==> config.mk <==
export PLATFORM = ihp-sg13g2
export DESIGN_NAME = epl_row_access_seq
export DESIGN_NICKNAME = d
export VERILOG_FILES = /design/src/rtl/epl_row_access_seq_pkg.sv /design/src/rtl/epl_phase_timer.sv /design/src/rtl/epl_row_access_seq.sv
export SDC_FILE = /design/constraint.sdc
export NUM_CORES = 1
export LEC_CHECK = 0
export BUFFER_PORTS_ARGS = -buffer_cell sg13g2_buf_4
export CAP_MARGIN = 25
export CORE_MARGIN = 20
export CORE_UTILIZATION = 30
export DETAILED_ROUTE_END_ITERATION = 8
export PLACE_DENSITY = 0.62
export SYNTH_ARGS = -nofsm -noshare
export SYNTH_HDL_FRONTEND = slang
export SYNTH_SLANG_ARGS = --single-unit
==> constraint.sdc <==
create_clock -name pClk_i -period 2.5 [get_ports pClk_i]
set_input_delay 0.125 -clock pClk_i [delete_from_list [all_inputs] [get_ports pClk_i]]
set_output_delay 0.125 -clock pClk_i [all_outputs]
set_load 0.02 [all_outputs]
==> src/rtl/epl_row_access_seq_pkg.sv <==
// Shared definitions for the EPLFFRAM02 row access sequencer: array geometry,
// 3-bit phase encodings and default phase lengths.
`ifndef EPLFFRAM02_SPEC_VH
`define EPLFFRAM02_SPEC_VH
`define ADDR_AX 3
`define ADDR_AC 2
`endif

package epl_row_access_seq_pkg;

    localparam int DEF_ROW_W     = `ADDR_AX;
    localparam int DEF_COL_W     = `ADDR_AC;
    localparam int DEF_DATA_W    = 8;
    localparam int DEF_T_SETUP   = 2;
    localparam int DEF_T_PLATE   = 3;
    localparam int DEF_T_SENSE   = 2;
    localparam int DEF_T_RESTORE = 3;
    localparam int DEF_T_PRE     = 2;

    typedef enum logic [2:0] {
        ST_IDLE    = 3'd0,
        ST_SETUP   = 3'd1,
        ST_PLATE   = 3'd2,
        ST_SENSE   = 3'd3,
        ST_RESTORE = 3'd4,
        ST_PRE     = 3'd5
    } state_t;

    // A zero-length phase would never finish, so it is treated as one cycle.
    function automatic logic [3:0] clamp_len(input logic [3:0] len);
        return (len == 4'd0) ? 4'd1 : len;
    endfunction

endpackage

==> src/rtl/epl_phase_timer.sv <==
// Loadable 4-bit phase down-counter; done is high during the last cycle of
// the loaded phase.
module epl_phase_timer
    import epl_row_access_seq_pkg::*;
(
    input  logic       clk,
    input  logic       rst_n,
    input  logic       load,
    input  logic [3:0] load_val,
    output logic       done
);

    logic [3:0] count;

    always_ff @(posedge clk or negedge rst_n) begin
        if (!rst_n) begin
            count <= 4'd0;
        end else if (load) begin
            count <= clamp_len(load_val);
        end else if (count != 4'd0) begin
            count <= count - 4'd1;
        end
    end

    assign done = (count == 4'd1);

endmodule

==> src/rtl/epl_row_access_seq.sv <==
// Access sequencer for the EPLFFRAM02 array: latches one request, then steps
// the word-line, plate, sense-amp and bit-line-driver enables through fixed phases.
module epl_row_access_seq
    import epl_row_access_seq_pkg::*;
#(
    parameter int ROW_W     = DEF_ROW_W,
    parameter int COL_W     = DEF_COL_W,
    parameter int DATA_W    = DEF_DATA_W,
    parameter int T_SETUP   = DEF_T_SETUP,
    parameter int T_PLATE   = DEF_T_PLATE,
    parameter int T_SENSE   = DEF_T_SENSE,
    parameter int T_RESTORE = DEF_T_RESTORE,
    parameter int T_PRE     = DEF_T_PRE
) (
    input  logic                   pClk_i,
    input  logic                   pRstn_i,
    input  logic                   pReq_i,
    input  logic                   pWe_i,
    input  logic [ROW_W+COL_W-1:0] pAddr_i,
    input  logic [DATA_W-1:0]      pWdata_i,
    output logic                   pReady_o,
    output logic [ROW_W-1:0]       pAr_o,
    output logic [COL_W-1:0]       pAc_o,
    output logic                   pWlEn_o,
    output logic                   pPlEn_o,
    output logic                   pSaEn_o,
    output logic                   pWdrvEn_o,
    output logic [DATA_W-1:0]      pBlData_o,
    input  logic [DATA_W-1:0]      pSaData_i,
    output logic [DATA_W-1:0]      pRdata_o,
    output logic                   pRvalid_o
);

    localparam logic [3:0] LEN_SETUP   = 4'(T_SETUP);
    localparam logic [3:0] LEN_PLATE   = 4'(T_PLATE);
    localparam logic [3:0] LEN_SENSE   = 4'(T_SENSE);
    localparam logic [3:0] LEN_RESTORE = 4'(T_RESTORE);
    localparam logic [3:0] LEN_PRE     = 4'(T_PRE);

    state_t     state;
    state_t     next_state;
    logic       is_write;
    logic       we_next;
    logic       accept;
    logic       capture;
    logic       load;
    logic [3:0] load_val;
    logic       done;

    logic              ready_q;
    logic [ROW_W-1:0]  ar_q;
    logic [COL_W-1:0]  ac_q;
    logic              wl_q;
    logic              pl_q;
    logic              sa_q;
    logic              wdrv_q;
    logic [DATA_W-1:0] bl_q;
    logic [DATA_W-1:0] rdata_q;
    logic              rvalid_q;

    epl_phase_timer u_timer (
        .clk      (pClk_i),
        .rst_n    (pRstn_i),
        .load     (load),
        .load_val (load_val),
        .done     (done)
    );

    always_ff @(posedge pClk_i or negedge pRstn_i) begin
        if (!pRstn_i) begin
            state <= ST_IDLE;
        end else begin
            state <= next_state;
        end
    end

    // Each phase loads the timer for the following phase as it exits.
    always_comb begin
        next_state = state;
        load       = 1'b0;
        load_val   = 4'd0;
        accept     = 1'b0;
        capture    = 1'b0;
        we_next    = is_write;
        unique case (state)
            ST_IDLE: begin
                if (pReq_i) begin
                    accept     = 1'b1;
                    we_next    = pWe_i;
                    next_state = ST_SETUP;
                    load       = 1'b1;
                    load_val   = LEN_SETUP;
                end
            end
            ST_SETUP: begin
                if (done) begin
                    next_state = ST_PLATE;
                    load       = 1'b1;
                    load_val   = LEN_PLATE;
                end
            end
            ST_PLATE: begin
                if (done) begin
                    load = 1'b1;
                    if (is_write) begin
                        next_state = ST_RESTORE;
                        load_val   = LEN_RESTORE;
                    end else begin
                        next_state = ST_SENSE;
                        load_val   = LEN_SENSE;
                    end
                end
            end
            ST_SENSE: begin
                if (done) begin
                    capture    = 1'b1;
                    next_state = ST_RESTORE;
                    load       = 1'b1;
                    load_val   = LEN_RESTORE;
                end
            end
            ST_RESTORE: begin
                if (done) begin
                    next_state = ST_PRE;
                    load       = 1'b1;
                    load_val   = LEN_PRE;
                end
            end
            ST_PRE: begin
                if (done) begin
                    next_state = ST_IDLE;
                end
            end
            default: next_state = ST_IDLE;
        endcase
    end

    // Enables are decoded from the next state so they line up with the phase.
    always_ff @(posedge pClk_i or negedge pRstn_i) begin
        if (!pRstn_i) begin
            ready_q  <= 1'b1;
            is_write <= 1'b0;
            ar_q     <= '0;
            ac_q     <= '0;
            wl_q     <= 1'b0;
            pl_q     <= 1'b0;
            sa_q     <= 1'b0;
            wdrv_q   <= 1'b0;
            bl_q     <= '0;
            rdata_q  <= '0;
            rvalid_q <= 1'b0;
        end else begin
            ready_q  <= (next_state == ST_IDLE);
            wl_q     <= (next_state == ST_SETUP) || (next_state == ST_PLATE) ||
                        (next_state == ST_SENSE) || (next_state == ST_RESTORE);
            pl_q     <= (next_state == ST_PLATE);
            sa_q     <= !we_next && ((next_state == ST_PLATE) || (next_state == ST_SENSE));
            wdrv_q   <= (next_state == ST_RESTORE) || (we_next && (next_state == ST_PLATE));
            rvalid_q <= capture;
            if (accept) begin
                is_write <= pWe_i;
                ar_q     <= pAddr_i[ROW_W+COL_W-1:COL_W];
                ac_q     <= pAddr_i[COL_W-1:0];
                bl_q     <= pWdata_i;
            end
            if (capture) begin
                rdata_q <= pSaData_i;
                bl_q    <= pSaData_i;
            end
        end
    end

    assign pReady_o  = ready_q;
    assign pAr_o     = ar_q;
    assign pAc_o     = ac_q;
    assign pWlEn_o   = wl_q;
    assign pPlEn_o   = pl_q;
    assign pSaEn_o   = sa_q;
    assign pWdrvEn_o = wdrv_q;
    assign pBlData_o = bl_q;
    assign pRdata_o  = rdata_q;
    assign pRvalid_o = rvalid_q;

endmodule

==> impl_metrics.py, run 1 <==
metrics = {
    "status": {
        "status": "finished, final reports clean",
    },
    "sta": {
        "max_freq_ghz": 0.750,
        "final.min_clock_period_ps": 1330,
        "finalHoldViolations": 0,
        "slew_viol_final": 0,
        "maxSlewHeadroom_pct": 91.4,
        "rsz0062_at_grt": "no",
        "fanout_violations": 0,
        "finClkSkew_ps": 6.00,
        "tightest_slew_ps": 216,
        "tns_ps": 0,
        "fin_crit_sh_pct": 53.3,
        "final-setup-viol-count": 0,
    },
    "clocking": {
        "holdBufCountCts": 0,
        "insertion_delay_ps": 220,
        "cts_root_buffer": "buf_4",
        "cts_resized": 0,
        "cts-buffers-inserted": 9,
        "cts_sinks": 35,
        "clk_path_buf_depth": 2,
        "h-tree-depth": 3,
        "clk_pin_slew_ps": 40,
        "post-cts-setup-buffers": 0,
        "cts_tree": "built",
    },
    "setup_path": {
        "setup.worst_path.class": "flip-flop to flip-flop",
        "end_kind": "flip-flop",
        "cp-start-kind": "flip-flop",
        "critPathMaxFanout": 8,
        "critPathRequiredTime_ps": 2610,
        "arrival_ps": 1440,
    },
    "cells_and_area": {
        "postLayoutCellArea_um2": 3770,
        "drive_gt1_share_pct": 29.3,
        "register_area_um2": 1710,
        "multiInputGateArea_um2": 1010,
        "final_core_util_pct": 40.8,
        "stdcell_count": 215,
        "fill_cells": 552,
        "antenna_cells": 0,
        "fin_nets": 237,
        "syn2layout_area_growth_pct": 29.9,
    },
    "die": {
        "start_util_pct": 31.4,
        "dieArea_um2": 19100,
        "ios": 52,
        "fp-row-count": 25,
        "tapCellCount": 0,
        "fp.dieH_um": 138,
        "core_um2": 9250,
        "fp.dieW_um": 138,
    },
    "worst_hold_path": {
        "hp-class": "input pin to flip-flop",
    },
    "logic_synthesis": {
        "syn_avg_cell_area_um2": 20.2,
        "synth.distinct_cells": 28,
        "yosysWarnings": 1,
        "ys_top_cells_by_area": "dfrbpq_1 59%, mux2_1 11%, nand3_1 3.1%, o21ai_1 2.8%, nand2_1 2.5%",
        "synthFlopType": "dfrbpq_1",
        "synth_area_um2": 2900,
        "yosysTopAreaCellShare_pct": 59.1,
        "synth_area_leader_cell": "dfrbpq_1",
        "syn-num-nets": 169,
        "syn_inst": 144,
        "synth_common_cells": "35 x dfrbpq_1, 17 x mux2_1, 10 x nand2_1, 10 x nand3_1, 9 x o21ai_1",
        "synth_most_common_cell": "dfrbpq_1",
        "yosysSeqAreaShare_pct": 59.1,
        "ys_ff_latch": 35,
    },
    "global_route": {
        "grtUsageTotal_pct": 4.12,
        "antenna_found_initial": 0,
        "overflow": 0,
        "grt_max_degree": 9,
        "grt_pass1_wl_um": 8460,
        "grt_pass1_vias": 1300,
    },
    "drt": {
        "dr.pass1.iters": 4,
        "drc": 0,
        "wl_um": 5570,
        "vias": 1223,
        "postRouteAntennaNets": 0,
        "via_per_inst": 5.69,
        "post_drt_wl_per_cell_um": 25.9,
        "drtIter0Drc": 23,
    },
    "place": {
        "io_buffers": 51,
        "gp_congestion": 0.506,
        "dp_hpwl_um": 4460,
        "placed_cells": 201,
        "place_area_um2": 3610,
    },
    "pwr": {
        "peakVddDrop_uv": 3050,
        "p_leak_uw": 0.371,
        "power_density_nw_per_um2": 590,
        "p_total_uw": 2230,
    },
    "flow_run": {
        "max_cap_violations": 0,
    },
}
==> where the power goes <==
group | internal, µW | total (µW) | switching, µW
logic | 403 | 769 | 365
registers | 1090 | 1190 | 99.0
clock network | 138 | 266 | 128
==> path summary, 6_finish.rpt <==
path,from,end,depth (start not counted),slack (ps)
setup / recovery,state[1]$_DFF_PN0_,pRdata_o[2]$_DFFE_PN0P_,6,1170
hold / removal,pSaData_i[7],pRdata_o[7]$_DFFE_PN0P_,3,70
setup reg to reg,state[1]$_DFF_PN0_,pRdata_o[2]$_DFFE_PN0P_,6,1170
hold reg to reg,pBlData_o[3]$_DFFE_PN0P_,pBlData_o[3]$_DFFE_PN0P_,2,300
max in group asynchronous,pRstn_i,pRvalid_o$_DFF_PN0_,3,1930
min in group asynchronous,pRstn_i,pBlData_o[1]$_DFFE_PN0P_,1,90
==> worst max-delay path: stages, from the launching register on <==
cell and delay [ps]:
dfrbpq_1 210, buf_1 160, nand2b_1 120, or4_1 210, buf_1 180, buf_1 180
mux2_1 160
==> flip-flops by register name, summed over array words and instances (netlist names) <==
signal	count
state	3
pWdrvEn_o	1
pReady_o	1
pWlEn_o	1
u_timer.count	4
pSaEn_o	1
pRdata_o	8
pRvalid_o	1
pAr_o	3
pPlEn_o	1
pAc_o	2
is_write	1
pBlData_o	8
==> stage by stage <==
stage / setup WS [ps] / hold slack (ps)
after floorplan: 1540 / 222
after global placement: 1240 / 289
after detailed placement: 1190 / 293
after CTS: 1160 / 65.6
after global routing: 1050 / 56.1
final: 1170 / 73.4
==> logic make-up (layout without fill, tap and decap cells) <==
family	Yosys count	in the layout	share of synthesized area [%]
AOI/OAI and AO/OA	25	25	8.87
buffers and inverters	16	87	6.00
muxes	17	17	10.6
DFF	35	35	59.1
and+or+nand+nor	51	51	15.4
==> cell usage in the layout (no fill, tap or decap), drive strengths merged <==
cell	synthesis	final
nand2b	2	2
nor3	6	6
inv	9	14
nor2b	4	4
a221oi	1	1
or3	1	1
nand3b	1	1
nand2	11	11
a22oi	6	6
nand4	1	1
dfrbpq	35	35
buf	7	73
nor2	9	9
and2	4	4
o21ai	9	9
a21oi	5	5
a21o	4	4
nand3	10	10
or4	1	1
mux2	17	17
or2	1	1
==> metal layers <==
metal | vias to the layer above | GRT usage (%) | wire length (µm)
Metal1 | 663 | - | -
Metal2 | 550 | 10.1 | 2960
Metal3 | 10 | 6.80 | 2590
Metal4 | 0 | 0 | 22
Metal5 | - | 0 | 0
==> area by class of cell <==
| cell class | instances | area share [%] |
|---|---|---|
| Sequential cell | 35 | 45.5 |
| Multi-Input combinational cell | 93 | 26.9 |
| Timing Repair Buffer | 64 | 22.1 |
| Clock buffer | 9 | 3.46 |
| Inverter | 9 | 1.35 |
| Clock inverter | 5 | 0.722 |
Note: power is estimated with default switching activity, not from simulation.
==> inputs of run 2 (changes only) <==
- PLACE_DENSITY: 0.62 -> 0.64
- clock period: 2.5 -> 1.1 ns (I/O delays scaled with it)
==> run 2 against run 1 <==
  * Non-clock buffer count rose by 15
  * Count of clock-buffer cells in the layout did not move
  * Worst setup slack got worse by 1100 ps
  * Sequential power rose by 130%
  * Sequential cell count did not move
  * Global-route usage rose by 0.39 points
  * Final cell count rose by 7.0%
  * Via count rose by 5.2%
  * Critical path type unchanged
==> impl_metrics.py, run 2 (synthesized netlist as in run 1, its figures left out) <==
metrics = {
    "drt": {
        "drtIter0Drc": 87,
        "metal2_length_um": 3320,
        "metal4_length_um": 77,
        "via_per_inst": 5.60,
        "post_drt_wl_per_cell_um": 26.2,
        "postRouteAntennaNets": 0,
        "dr.pass1.iters": 4,
        "routed-wl-metal3_um": 2620,
        "wl_um": 6020,
        "drc": 0,
        "vias": 1287,
    },
    "clocking": {
        "cts_sinks": 35,
        "h-tree-depth": 3,
        "cts-buffers-inserted": 9,
        "insertion_delay_ps": 230,
        "clk_pin_slew_ps": 40,
        "cts_root_buffer": "buf_4",
        "post-cts-setup-buffers": 0,
        "cts_tree": "built",
        "clk_path_buf_depth": 2,
    },
    "cells_and_area": {
        "fill_cells": 562,
        "drive_gt1_share_pct": 29.1,
        "mostFrequentLayoutCells": "60 x buf_4, 35 x dfrbpq_1, 18 x buf_1",
        "antenna_cells": 0,
        "final_core_util_pct": 42.8,
        "fin_nets": 252,
        "stdcell_count": 230,
        "final_common_cell": "buf_4",
        "postLayoutCellArea_um2": 3960,
        "syn2layout_area_growth_pct": 36.3,
    },
    "setup_path": {
        "end_kind": "flip-flop",
        "cp-start-kind": "flip-flop",
        "critPathRequiredTime_ps": 1200,
        "critPathMaxFanout": 6,
        "cp_cell_sequence": "nor3_1 -> nand2_1 -> o21ai_1 -> o21ai_1",
        "reg2reg_slack_ps": 50,
        "path_delay_family": "simple AND/OR/NAND/NOR gates",
        "critical-path-max-stage-delay_ps": 230,
        "crit_buf_inv": 0,
        "setup.worst_path.class": "flip-flop to flip-flop",
        "critPathSlowestCell": "nand2_1",
        "arrival_ps": 1150,
        "crit_top_cell": "o21ai_1",
    },
    "sta": {
        "final-setup-viol-count": 0,
        "finalHoldViolations": 0,
        "tightest_slew_ps": 210,
        "maxSlewHeadroom_pct": 91.6,
        "fanout_violations": 0,
        "rsz0062_at_grt": "no",
        "slew_viol_final": 0,
        "hold_ws_ps": 16.7,
        "fin_crit_sh_pct": 95.5,
        "final.min_clock_period_ps": 1050,
        "max_freq_ghz": 0.952,
        "tns_ps": 0,
        "finClkSkew_ps": 5.37,
    },
    "global_route": {
        "overflow": 0,
        "antenna_found_initial": 0,
        "grt_max_degree": 9,
        "grtUsageTotal_pct": 4.51,
        "grt_pass1_wl_um": 9300,
        "grt_pass1_vias": 1405,
    },
    "worst_hold_path": {
        "hp-class": "input pin to flip-flop",
    },
    "die": {
        "dieArea_um2": 19100,
        "fp.dieW_um": 138,
        "tapCellCount": 0,
        "fp-row-count": 25,
        "ios": 52,
        "fp.dieH_um": 138,
        "core_um2": 9250,
        "start_util_pct": 31.4,
    },
    "place": {
        "io_buffers": 51,
        "dp_hpwl_um": 4660,
        "place_area_um2": 3700,
        "gp_congestion": 0.518,
        "placed_cells": 210,
    },
    "pwr": {
        "peakVddDrop_uv": 12100,
        "p_leak_uw": 0.358,
        "power_density_nw_per_um2": 1310,
    },
    "flow_run": {
        "max_cap_violations": 0,
    },
    "status": {
        "status": "finished, final reports clean",
    },
}
[run 2: through the flow]
step                      total power, µW  setup slack (ps)
after floorplan                      3770               143
after global placement               4550              80.3
after detailed placement             4580              41.0
after CTS                            5230              24.1
after global routing                 5460              6.28
final                                5180              49.1
[run 2: path summary, 6_finish.rpt]
path,start,endpoint,cells past startpoint
worst max-delay path,u_timer.count[3]$_DFFE_PN0P_,state[2]$_DFF_PN0_,4
worst min-delay path,pWdata_i[3],pBlData_o[3]$_DFFE_PN0P_,3
worst max register to register,u_timer.count[3]$_DFFE_PN0P_,state[2]$_DFF_PN0_,4
worst min register to register,pBlData_o[5]$_DFFE_PN0P_,pBlData_o[5]$_DFFE_PN0P_,2
max in group asynchronous,pRstn_i,pAr_o[2]$_DFFE_PN0P_,2
min in group asynchronous,pRstn_i,pBlData_o[1]$_DFFE_PN0P_,1
[run 2: tightest hold or removal path, stage by stage]
cell and delay (ps):
buf_4 60, a22oi_1 60, nand2_1 50
[run 2: layout make-up]
cell class | instances | area, µm² | area share [%]
inverters | 9 | 50.8 | 1.28
clock buffers | 9 | 131 | 3.30
repair buffers | 79 | 1020 | 25.8
flip-flops and latches | 35 | 1710 | 43.3
clock inverters | 5 | 27.2 | 0.688
multi-input cells | 93 | 1010 | 25.6
[run 2: where the power goes]
group | internal [µW] | total, µW | switching, µW
logic | 972 | 1880 | 904
registers | 2480 | 2680 | 199
clock network | 313 | 625 | 312
[run 2: layer usage]
layer / global-route usage (%) / part of all wire [%]
Metal4: 0.0725 / 1.3
Metal3: 6.95 / 44
Metal2: 11.6 / 55
Metal5: 0 / 0
[run 2: timing repair]
item,4_1_cts,5_1_grt
gates resized for setup,0,2
hold buffers,5,1
hold endpoints to repair,5,1
setup endpoints to repair,0,7
